$ cat config.mk
export PLATFORM = ihp-sg13g2
export DESIGN_NAME = stream_rate_limiter
export DESIGN_NICKNAME = d
export VERILOG_FILES = /design/src/rtl/stream_delay_pkg.sv /design/src/rtl/stream_rate_limiter.sv
export SDC_FILE = /design/constraint.sdc
export NUM_CORES = 1
export LEC_CHECK = 0
export BUFFER_PORTS_ARGS = -buffer_cell sg13g2_buf_4
export CAP_MARGIN = 40
export CORE_AREA = 20 20 83 86
export CTS_BUF_LIST = sg13g2_buf_2
export DETAILED_ROUTE_END_ITERATION = 16
export DIE_AREA = 0 0 103 106
export SYNTH_ARGS = -nofsm -noshare
export SYNTH_HDL_FRONTEND = slang
export SYNTH_SLANG_ARGS = --single-unit
$ cat constraint.sdc
create_clock -name clk_i -period 1.71 [get_ports clk_i]
set_input_delay 0.2565 -clock clk_i [delete_from_list [all_inputs] [get_ports clk_i]]
set_output_delay 0.2565 -clock clk_i [all_outputs]
set_load 0.05 [all_outputs]
$ cat src/rtl/stream_delay_pkg.sv
`default_nettype none
// ============================================================================
// Package : stream_delay_pkg
// Shared rate-limiter configuration and token-count width helper.
// Rev     : 1.0
// ============================================================================
package stream_delay_pkg;

  typedef struct packed {
    int unsigned period;
    int unsigned tokens;
    int unsigned max_tokens;
  } rate_cfg_t;

  localparam rate_cfg_t DEFAULT_RATE_CFG = '{period: 16, tokens: 4, max_tokens: 8};

  // Bits needed to hold a token count in 0..max_tokens inclusive.
  function automatic int tok_width(input int max_tokens);
    return $clog2(max_tokens + 1);
  endfunction

endpackage
`default_nettype wire

$ cat src/rtl/stream_rate_limiter.sv
`default_nettype none
// ============================================================================
// Module : stream_rate_limiter
// Token-bucket rate limiter gating a zero-latency valid/ready stream.
// Rev    : 1.0
// ============================================================================
module stream_rate_limiter
  import stream_delay_pkg::*;
#(
  parameter type payload_t = logic,
  parameter int  Period    = 16,
  parameter int  Tokens    = 4,
  parameter int  MaxTokens = 8
) (
  input  logic                           clk_i,
  input  logic                           rst_i,
  input  logic                           en_i,
  input  payload_t                       payload_i,
  input  logic                           valid_i,
  output logic                           ready_o,
  output payload_t                       payload_o,
  output logic                           valid_o,
  input  logic                           ready_i,
  output logic [tok_width(MaxTokens)-1:0] tokens_o,
  output logic                           stall_o
);

  localparam int TOK_W = tok_width(MaxTokens);
  localparam int SUM_W = $clog2(MaxTokens + Tokens + 1);
  localparam int CNT_W = (Period > 1) ? $clog2(Period) : 1;

  localparam logic [CNT_W-1:0] CNT_LAST = CNT_W'(Period - 1);
  localparam logic [CNT_W-1:0] CNT_ONE  = CNT_W'(1);
  localparam logic [SUM_W-1:0] SUM_TOK  = SUM_W'(Tokens);
  localparam logic [SUM_W-1:0] SUM_MAX  = SUM_W'(MaxTokens);
  localparam logic [TOK_W-1:0] TOK_MAX  = TOK_W'(MaxTokens);

  if (Period < 1) begin : g_chk_period
    $fatal(1, "stream_rate_limiter: Period must be at least 1");
  end
  if (Tokens < 1) begin : g_chk_tokens
    $fatal(1, "stream_rate_limiter: Tokens must be at least 1");
  end
  if (MaxTokens < Tokens) begin : g_chk_max
    $fatal(1, "stream_rate_limiter: MaxTokens must be at least Tokens");
  end

  logic [CNT_W-1:0] cnt_q, cnt_d;
  logic [TOK_W-1:0] tokens_q, tokens_d;
  logic [SUM_W-1:0] sum;
  logic             pass;
  logic             refill;
  logic             consume;

  always_comb begin
    pass     = ~rst_i & (~en_i | (tokens_q != '0));
    refill   = (cnt_q == CNT_LAST);
    consume  = valid_i & ready_i & pass & en_i;
    cnt_d    = refill ? '0 : cnt_q + CNT_ONE;
    // Consume and refill combine before saturation, so a full bucket stays full.
    sum      = SUM_W'(tokens_q) - SUM_W'(consume) + (refill ? SUM_TOK : '0);
    tokens_d = (sum > SUM_MAX) ? TOK_MAX : sum[TOK_W-1:0];
  end

  always_ff @(posedge clk_i) begin
    if (rst_i) begin
      cnt_q    <= '0;
      tokens_q <= TOK_MAX;
    end else begin
      cnt_q    <= cnt_d;
      tokens_q <= tokens_d;
    end
  end

  assign payload_o = payload_i;
  assign valid_o   = valid_i & pass;
  assign ready_o   = ready_i & pass;
  assign tokens_o  = tokens_q;
  assign stall_o   = ~rst_i & en_i & valid_i & ready_i & (tokens_q == '0);

endmodule
`default_nettype wire

======== Word-level counts from Yosys, hierarchy flattened ========
Index checks and enable logic that the tools add are counted.
operators by class
  bitwise operators ....................... 13
  $add $sub $neg .......................... 3
  $lt $le $gt $ge ......................... 1
  equal/unequal tests ..................... 1
  multiplexer cells ....................... 1
  reductions and logical operators ........ 4
operators by type and width
  kind                                                   count
  AND 1 bit                                              10
  adder 4 x 1 -> 4 bit (second input constant)           1
  adder 4 x 3 -> 4 bit                                   1
  equality test 4 bit (second input constant)            1
  greater-than comparator 4 bit (second input constant)  1
  logical NOT 4 bit                                      1
  nonzero test 4 bit                                     1
  OR reduction 2 bit                                     2
  subtractor 4 x 1 -> 4 bit                              1
  2-to-1 mux 3 bit                                       1
  NOT 1 bit                                              2
  OR 1 bit                                               1
storage, ports and cells
  input bits .............................. 6
  bits in registers ....................... 8
  word-level logic and storage cells ...... 25
  output and inout bits ................... 8

======== Longest topological paths before layout ========
Gate-level depths: netlist of run 1.
  depth in word-level cells ............... 9
  mapped depth ............................ 5
  mapped depth without buffers ............ 4

======== Least setup slack after synthesis of run 1 ========
No wires, ideal clock.
  path kind ............................... register to output
  from .................................... register tokens_q[2] (netlist: tokens_o[2])
  to ...................................... output stall_o
  data required time ...................... 1.454 ns
  cell stages (with the launch flop) ...... 4
  path buffers ............................ 0
  arrival ................................. 0.969 ns
  slack ................................... 0.485 ns
  cell sequence ........................... dfrbpq_1 -> nor4_1 -> inv_1 -> nor2_1
on the way
  cells in the longest elaborated chain, start to end .. 2
RTL lines
  item                    line                       text
  start, declared         stream_rate_limiter.sv:49  logic [TOK_W-1:0] tokens_q, tokens_d;
  start signal, assigned  stream_rate_limiter.sv:71  tokens_q <= tokens_d;
  logical NOT 4 bit       stream_rate_limiter.sv:79  assign stall_o = ~rst_i & en_i & valid_i & ready_i & (tokens_q == '0);
  AND 1 bit               stream_rate_limiter.sv:79
  end, declared           stream_rate_limiter.sv:25  output logic stall_o
No other way between the ends.

======== Final worst setup path of run 1 ========
  from .................................... register tokens_q[3] (netlist: tokens_o[3])
  to ...................................... output valid_o
on the way
  cells in the longest elaborated chain, start to end .. 4
RTL lines
  item                line                       text
  nonzero test 4 bit  stream_rate_limiter.sv:56  pass = ~rst_i & (~en_i | (tokens_q != '0));
  OR 1 bit            stream_rate_limiter.sv:56
  AND 1 bit           stream_rate_limiter.sv:56
  AND 1 bit           stream_rate_limiter.sv:76  assign valid_o = valid_i & pass;
  end, declared       stream_rate_limiter.sv:22  output logic valid_o,
No other way between the ends.

==> reports/results.ini, run 1 <==
[grt]
grt_max_degree=9
overflow=0
grt_pass1_wl_um=2750
antenna_found_initial=0
first_global_vias=454
track_usage_pct=2.33

[power_and_ir_drop]
ir_drop_uv=954
p_per_area_mw_per_mm2=325
leakagePower_nw=168

[flow_run]
drv_cap=0

[synth]
yosysWarnings=1
syn_area_um2=904
synth_area_per_cell_um2=15.6
synth_flop_cell=dfrbpq_1
netlist_instances=58
seq_area_frac_synth_pct=43.4
ys_ff_latch=8
synth.distinct_cells=26

[final_layout]
fin_nets=89
multi_input_area_um2=475
fillers=260
final_core_util_pct=30.6
regArea_um2=392
diodes=0
area_growth_pct=27.7
layout_common_cells=buf_4 (11), nor2_1 (8), dfrbpq_1 (8), tiehi (8)
layout_commonest_cell=buf_4
instances_no_fill=81
layout-drive-gt1-share_pct=21.0

[critical_path]
cp-end-kind=primary output
crit_required_ps=1450
worst-endpoint-arrival_ps=980
startpoint_type=flip-flop
cp_max_fo=5
r2r_cells=5
r2r_setup_slack_ps=600
critPathKind=flip-flop to primary output

[clock_tree]
ctsHoldBuffers=0
cts_resized=0
cts_max_level=1
clkSinkCount=8
cts.clk_slew.worst_paths_ps=50
cts_setup_buffers=0
clock_latency_ps=150
cts_buffers=3
cts_tree=done
cts-root-buf=buf_2
cts.path.max_buffers=2

[hold_path]
min_path_cells=1
min_path_type=flip-flop to flip-flop

[floorplan]
design.core.area_mm2=0.00377
die_w_um=103
die_h_um=106
num_rows=16
die_area_mm2=0.0109
taps=0
io_pins=14
initial_core_util_pct=23.9

[place]
dp_cells=78
io_buffers=11
hpwl_um=1400
routabilityCongestion=0.467

[route]
vias_per_cell=5.37
drc=0
drt_wl_total_um=1690
wl_per_cell_um=20.8
postRouteAntennaNets=0
first_pass_iters=4
num_vias=435
drt_iter0_drc=25

[sta]
period_minus_slack_ps=1240
fmax_mhz=808
setup_viol_count_final=0
drv_fanout=0
worst_hold_slack_ps=324
fin_crit_sh_pct=72.3
worstMarginPinSlew_ps=278
rsz0062_at_grt=false
slew_viol_final=0
hold_violations=0
slew-limit-headroom_pct=88.9
fin_setup_tns_ps=0
skew_ps=1.07

[outcome]
status=completed

## per-stage QoR
stage | area [um2] | setup WS [ps] | power [mW]
3_5_place_dp | 1130 | 524 | 0.305
6_report | 1150 | 473 | 0.376
3_3_place_gp | 1130 | 547 | 0.305
4_1_cts | 1150 | 429 | 0.380
2_1_floorplan | 954 | 485 | 0.292
5_1_grt | 1150 | 356 | 0.390
## worst paths after layout
kind                                     to   startpoint
worst max-delay path                valid_o  tokens_o[3]
worst min-delay path               cnt_q[0]     cnt_q[0]
worst max register to register  tokens_o[0]     cnt_q[1]
worst min register to register     cnt_q[0]     cnt_q[0]
## registers in the layout (all words and copies together) (netlist names)
name / cells
cnt_q: 4
tokens_o: 4
## cells in the mapped netlist (2+ instances only)
library cell,count,share of area (%)
nand3_1,3,3.0
dfrbpq_1,8,43
nor2_1,8,6.4
a21oi_1,5,5.0
or2_2,2,2.4
nand2b_1,3,3.0
buf_1,2,1.6
nor2b_1,2,2.0
nor4_1,3,3.6
a221oi_1,3,4.8
nand2_1,2,1.6
and2_1,2,2.0
xor2_1,2,3.2
## per-layer routing
| layer | up-vias | track usage (%) | wire length [um] |
|---|---|---|---|
| Metal1 | 251 | - | - |
| Metal2 | 179 | 6.21 | 969 |
| Metal3 | 5 | 3.52 | 703 |
| Metal4 | 0 | 0 | 15 |
| Metal5 | - | 0 | 0 |
## critical path: stages (launching register included)
cell and delay [ps]:
dfrbpq_1 220, nor4_1 270, a21oi_1 140, and2_1 100, buf_4 100
## final cells by class
class	instances	share of cell area [%]
Inverter	1	0.472
Tie cell	8	5.03
Clock buffer	3	2.36
Timing Repair Buffer	16	17.0
Multi-Input combinational cell	45	41.2
Sequential cell	8	34.0
## cell families after synthesis
group / synth area share [%]
buf+inv: 3.21
flops: 43.4
mux: 4.22
simple gates: 30.1
compound gates: 13.5
other cells: 0.803
xor+xnor: 4.82
## power breakdown
group,internal [mW],switching (mW)
clock network,0.0346,0.0388
registers,0.258,0.00467
logic,0.0175,0.0218
Power figures use the tool's default switching activity.
==> inputs of run 2 (changes only) <==
==> constraint.sdc (replaced) <==
create_clock -name clk_i -period 1.3 [get_ports clk_i]
set_input_delay 0.195 -clock clk_i [delete_from_list [all_inputs] [get_ports clk_i]]
set_output_delay 0.195 -clock clk_i [all_outputs]
set_load 0.05 [all_outputs]
==> run 2 against run 1 <==
Effect of this change:
- sequential power rose by 32%
- first-iteration DRC count rose by 16%
- die area is the same
- combinational power up 32%
- critical path depth stayed put
- count of clock-buffer cells in the layout did not move
- global-route usage decreased by 0.096 points
- clock power grew 28%
- critical path type unchanged
- critical endpoint unchanged
- largest power group unchanged
- highest routed layer unchanged
==> reports/results.ini, run 2 (synthesis gave the netlist of run 1 again) <==
[floorplan]
die_h_um=106  ; unchanged
die_area_mm2=0.0109  ; unchanged
taps=0  ; unchanged
initial_core_util_pct=23.9  ; unchanged
die_w_um=103  ; unchanged
io_pins=14  ; unchanged
num_rows=16  ; unchanged
design.core.area_mm2=0.00377  ; unchanged

[sta]
period_minus_slack_ps=1110
fmax_mhz=897
slew-limit-headroom_pct=88.9  ; about the same
skew_ps=0.213  ; -0.855 ps
slew_viol_final=0  ; unchanged
setup_slack_ps=186  ; -287 ps
fin_crit_sh_pct=85.7
worst_hold_slack_ps=321  ; -3.56 ps
setup_viol_count_final=0  ; unchanged
drv_fanout=0  ; unchanged
hold_violations=0  ; unchanged
rsz0062_at_grt=false
fin_setup_tns_ps=0  ; unchanged
worstMarginPinSlew_ps=279  ; +1.24 ps

[critical_path]
critPathKind=flip-flop to primary output
crit_required_ps=1110  ; -340 ps
cp_max_fo=6  ; +1
r2r_setup_slack_ps=230  ; -370 ps
cp-end-kind=primary output
startpoint_type=flip-flop
reg2reg_to=tokens_o[0]
r2r_cells=4  ; -1
reg2reg_from=tokens_o[0]
worst-endpoint-arrival_ps=920  ; -60 ps

[place]
hpwl_um=1370  ; -1.7%
pre_cts_slack_ps=173  ; -351 ps
io_buffers=11  ; unchanged
routabilityCongestion=0.466  ; -0.32%

[clock_tree]
cts_max_level=1  ; unchanged
clock_latency_ps=150  ; about the same
cts_setup_buffers=0  ; unchanged
cts.path.max_buffers=2  ; unchanged
cts-root-buf=buf_2
cts_tree=done
clkSinkCount=8  ; unchanged
cts.clk_slew.worst_paths_ps=40  ; about the same
cts_buffers=3  ; unchanged

[hold_path]
hold_end=cnt_q[0]
worstHoldStart=cnt_q[0]
min_path_type=flip-flop to flip-flop
min_path_cells=1  ; unchanged

[outcome]
status=completed

[route]
route.metal4.wl_um=18  ; +20%
drc=0  ; unchanged
metal3_length_um=676  ; -3.8%
wl_per_cell_um=20.4  ; -2.2%
drt_iter0_drc=29  ; +16%
drt_wl_total_um=1650  ; -2.2%
postRouteAntennaNets=0  ; unchanged
wl_metal2_um=957  ; -1.2%
num_vias=438  ; +0.69%
vias_per_cell=5.41  ; +0.69%
first_pass_iters=3  ; -1

[grt]
grt_pass1_wl_um=2630  ; -4.4%
antenna_found_initial=0  ; unchanged
grt_max_degree=9  ; unchanged
track_usage_pct=2.23  ; -0.096 points
overflow=0  ; unchanged
first_global_vias=462  ; +1.8%

[final_layout]
layout_commonest_cell=buf_4
fin_nets=89  ; unchanged
diodes=0  ; unchanged
layout-drive-gt1-share_pct=22.2  ; +1.2 points
layout_common_cells=buf_4 (11), nor2_1 (8), dfrbpq_1 (8), tiehi (8)
area_growth_pct=28.9
fillers=260  ; unchanged

[power_and_ir_drop]
p_per_area_mw_per_mm2=423  ; +30%
ir_drop_uv=2480  ; +160%
leakagePower_nw=167  ; -0.40%

[flow_run]
drv_cap=0  ; unchanged

## run 2: per-stage QoR
step | cell area (um2) | instances | power [mW] | util, %
detailed placement | 1130 | 78 | 0.402 | 29.9
CTS | 1150 | 81 | 0.497 | 30.6
global placement | 1130 | 78 | 0.401 | 29.9
global route | 1160 | 81 | 0.510 | 30.9
finish | 1160 | 81 | 0.492 | 30.9
floorplan | 954 | 65 | 0.384 | -
## run 2: worst max path at each step
stage | startpoint | endpoint | slack (ps) | depth (start not counted)
2_1_floorplan | tokens_o[2] | stall_o | 140 | 3
3_3_place_gp | valid_i | tokens_o[0] | 200 | 5
3_5_place_dp | valid_i | tokens_o[0] | 170 | 5
4_1_cts | tokens_o[0] | valid_o | 40 | 4
5_1_grt | tokens_o[0] | valid_o | 90 | 4
6_report | tokens_o[0] | valid_o | 190 | 4
## run 2: cell type report
| cell class | instances | area [um2] | share of cell area, % |
|---|---|---|---|
| multi-input combinational | 45 | 486 | 41.7 |
| tie | 8 | 58.1 | 4.98 |
| sequential | 8 | 392 | 33.6 |
| clock buffer | 3 | 27.2 | 2.34 |
| inverter | 1 | 5.44 | 0.467 |
| timing repair buffer | 16 | 196 | 16.8 |
## run 2: repair_timing
action,CTS,global route
resized for setup,0,1
endpoints found under the setup margin,0,2
hold buffers,0,0
## run 2: per-layer routing
metal	track usage [%]	vias to the layer above	share of wire, %
Metal5	0	-	0
Metal4	0	0	1.1
Metal3	3.29	4	41
Metal2	6.07	183	58
Metal1	-	251	-
## run 2: power by group
part | total, mW | internal [mW] | switching [mW]
sequential | 0.346 | 0.340 | 0.00641
combinational | 0.0520 | 0.0233 | 0.0287
clock | 0.0945 | 0.0455 | 0.0488
total | 0.492 | 0.408 | 0.0840
## run 2: critical path, stage by stage (launching register included)
cell and delay (ps):
dfrbpq_1 240, nor4_2 210, a21oi_1 120, and2_1 100, buf_4 100
==> inputs of run 3 (changes only) <==
--- a/config.mk
+++ b/config.mk
@@ -7,10 +7,10 @@
 export LEC_CHECK = 0
 export BUFFER_PORTS_ARGS = -buffer_cell sg13g2_buf_4
 export CAP_MARGIN = 40
-export CORE_AREA = 20 20 83 86
+export CORE_AREA = 17 17 80 83
 export CTS_BUF_LIST = sg13g2_buf_2
 export DETAILED_ROUTE_END_ITERATION = 16
-export DIE_AREA = 0 0 103 106
+export DIE_AREA = 0 0 97 100
 export SYNTH_ARGS = -nofsm -noshare
 export SYNTH_HDL_FRONTEND = slang
 export SYNTH_SLANG_ARGS = --single-unit
==> run 3 against run 2 <==
Effect of this change:
- clock power increased by 0.6%
- combinational power increased by 1%
- worst hold slack about the same
- wire length increased by 3.6%
- total power increased by 0.11%
- sequential cell count unchanged
- largest power group unchanged
- highest routed layer unchanged
==> reports/results.ini, run 3 (synthesis gave the netlist of run 1 again) <==
[outcome]
status=completed

[route]
drt_iter0_drc=16  ; -45%
route.metal4.wl_um=39  ; +120%
wl_metal2_um=985  ; +2.9%
postRouteAntennaNets=0  ; unchanged
drt_wl_total_um=1710  ; +3.6%
drc=0  ; unchanged
num_vias=452  ; +3.2%
first_pass_iters=4  ; +1
wl_per_cell_um=21.1  ; +3.6%
metal3_length_um=684  ; +1.2%
vias_per_cell=5.58  ; +3.2%

[clock_tree]
cts-root-buf=buf_2
clock_latency_ps=150  ; about the same
cts_buffers=3  ; unchanged
cts.path.max_buffers=2  ; unchanged
cts_setup_buffers=0  ; unchanged
cts_max_level=1  ; unchanged
cts.clk_slew.worst_paths_ps=50  ; about the same
cts_tree=done
clkSinkCount=8  ; unchanged
ctsHoldBuffers=0  ; unchanged

[sta]
slew_viol_final=0  ; unchanged
fin_setup_tns_ps=0  ; unchanged
hold_violations=0  ; unchanged
fmax_mhz=897  ; about the same
skew_ps=0.934  ; +0.721 ps
worstMarginPinSlew_ps=267  ; -12.2 ps
setup_viol_count_final=0  ; unchanged
drv_fanout=0  ; unchanged
slew-limit-headroom_pct=89.4  ; +0.49 points
fin_crit_sh_pct=85.7  ; about the same
period_minus_slack_ps=1110  ; +0.139 ps
rsz0062_at_grt=false

[floorplan]
io_pins=14  ; unchanged
die_area_mm2=0.00970  ; -11%
die_h_um=100  ; -5.7%
design.core.area_mm2=0.00377  ; unchanged
die_w_um=97  ; -5.8%
taps=0  ; unchanged
num_rows=16  ; unchanged
initial_core_util_pct=23.9  ; unchanged

[final_layout]
layout-drive-gt1-share_pct=22.2  ; unchanged
area_growth_pct=28.9  ; unchanged
layout_common_cells=buf_4 (11), nor2_1 (8), dfrbpq_1 (8), tiehi (8)
diodes=0  ; unchanged
final_area_mm2=0.00116  ; unchanged
final_core_util_pct=30.9  ; unchanged
fin_nets=89  ; unchanged
layout_commonest_cell=buf_4

[critical_path]
cp-end-kind=primary output
startpoint_type=flip-flop
critPathKind=flip-flop to primary output
worst-endpoint-arrival_ps=920  ; about the same
crit_required_ps=1110  ; about the same
cp_slowest_cell=dfrbpq_1
cp_max_fo=6  ; unchanged
path_cells=nor4_2 -> a21oi_1 -> and2_1 -> buf_4
cpPeakStageDelay_ps=240  ; about the same

[place]
routabilityCongestion=0.471  ; +1.1%
hpwl_um=1390  ; +1.4%
placed_area_mm2=0.00113  ; unchanged
io_buffers=11  ; unchanged

[power_and_ir_drop]
p_per_area_mw_per_mm2=423  ; +0.11%
ir_drop_uv=879  ; -65%
leakagePower_nw=167  ; unchanged

[grt]
first_global_vias=458  ; -0.87%
track_usage_pct=2.80  ; +0.56 points
overflow=0  ; unchanged
grt_max_degree=9  ; unchanged
grt_pass1_wl_um=2890  ; +9.9%
antenna_found_initial=0  ; unchanged

[hold_path]
min_path_type=flip-flop to flip-flop

[flow_run]
drv_cap=0  ; unchanged

## run 3: cell counts in the layout (fill, tap and decap cells not counted)
No cell type changed its count.
## run 3: power breakdown
group          switching [mW]  internal, mW
registers             0.00611         0.339
clock network          0.0494        0.0455
logic                  0.0291        0.0233
## run 3: worst max-delay path, delay by kind of cell (launching register included)
kind,cells,cell delay (ps)
buffers and inverters,1,100
flip-flops,1,240
AND/OR/NAND/NOR,2,310
AO/OA/AOI/OAI,1,120
## run 3: final cells by class
type                            instances  area [um2]
Timing Repair Buffer                   16         196
Clock buffer                            3        27.2
Inverter                                1        5.44
Sequential cell                         8         392
Multi-Input combinational cell         45         486
Tie cell                                8        58.1
Fill cell                             258        2610
## run 3: routing by layer
| metal | up-vias | part of all wire (%) | GRT usage, % |
|---|---|---|---|
| Metal1 | 253 | - | - |
| Metal2 | 189 | 58 | 7.94 |
| Metal3 | 10 | 40 | 3.87 |
| Metal4 | 0 | 2.3 | 0 |
| Metal5 | - | 0 | 0 |
## run 3: timing repair
action                                  4_1_cts  5_1_grt
endpoints found under the setup margin        0        2
endpoints found under the hold margin         0        0
gates resized for setup                       0        1
## run 3: metrics by stage
stage / hold WS, ps / power [mW] / setup slack [ps] / instances
4_1_cts: 328 / 0.496 / 77.3 / 81
3_5_place_dp: 312 / 0.402 / 152 / 78
6_report: 320 / 0.493 / 185 / 81
2_1_floorplan: 281 / 0.384 / 136 / 65
3_3_place_gp: 305 / 0.401 / 199 / 78
5_1_grt: 352 / 0.515 / 79.7 / 81
## run 3: worst paths after layout
kind                             startpoint           to  slack (ps)  cells past startpoint
worst max-delay path            tokens_o[0]      valid_o         190                      4
worst min-delay path               cnt_q[0]     cnt_q[0]         320                      1
worst max register to register  tokens_o[0]  tokens_o[0]         220                      4
worst min register to register     cnt_q[0]     cnt_q[0]         320                      1
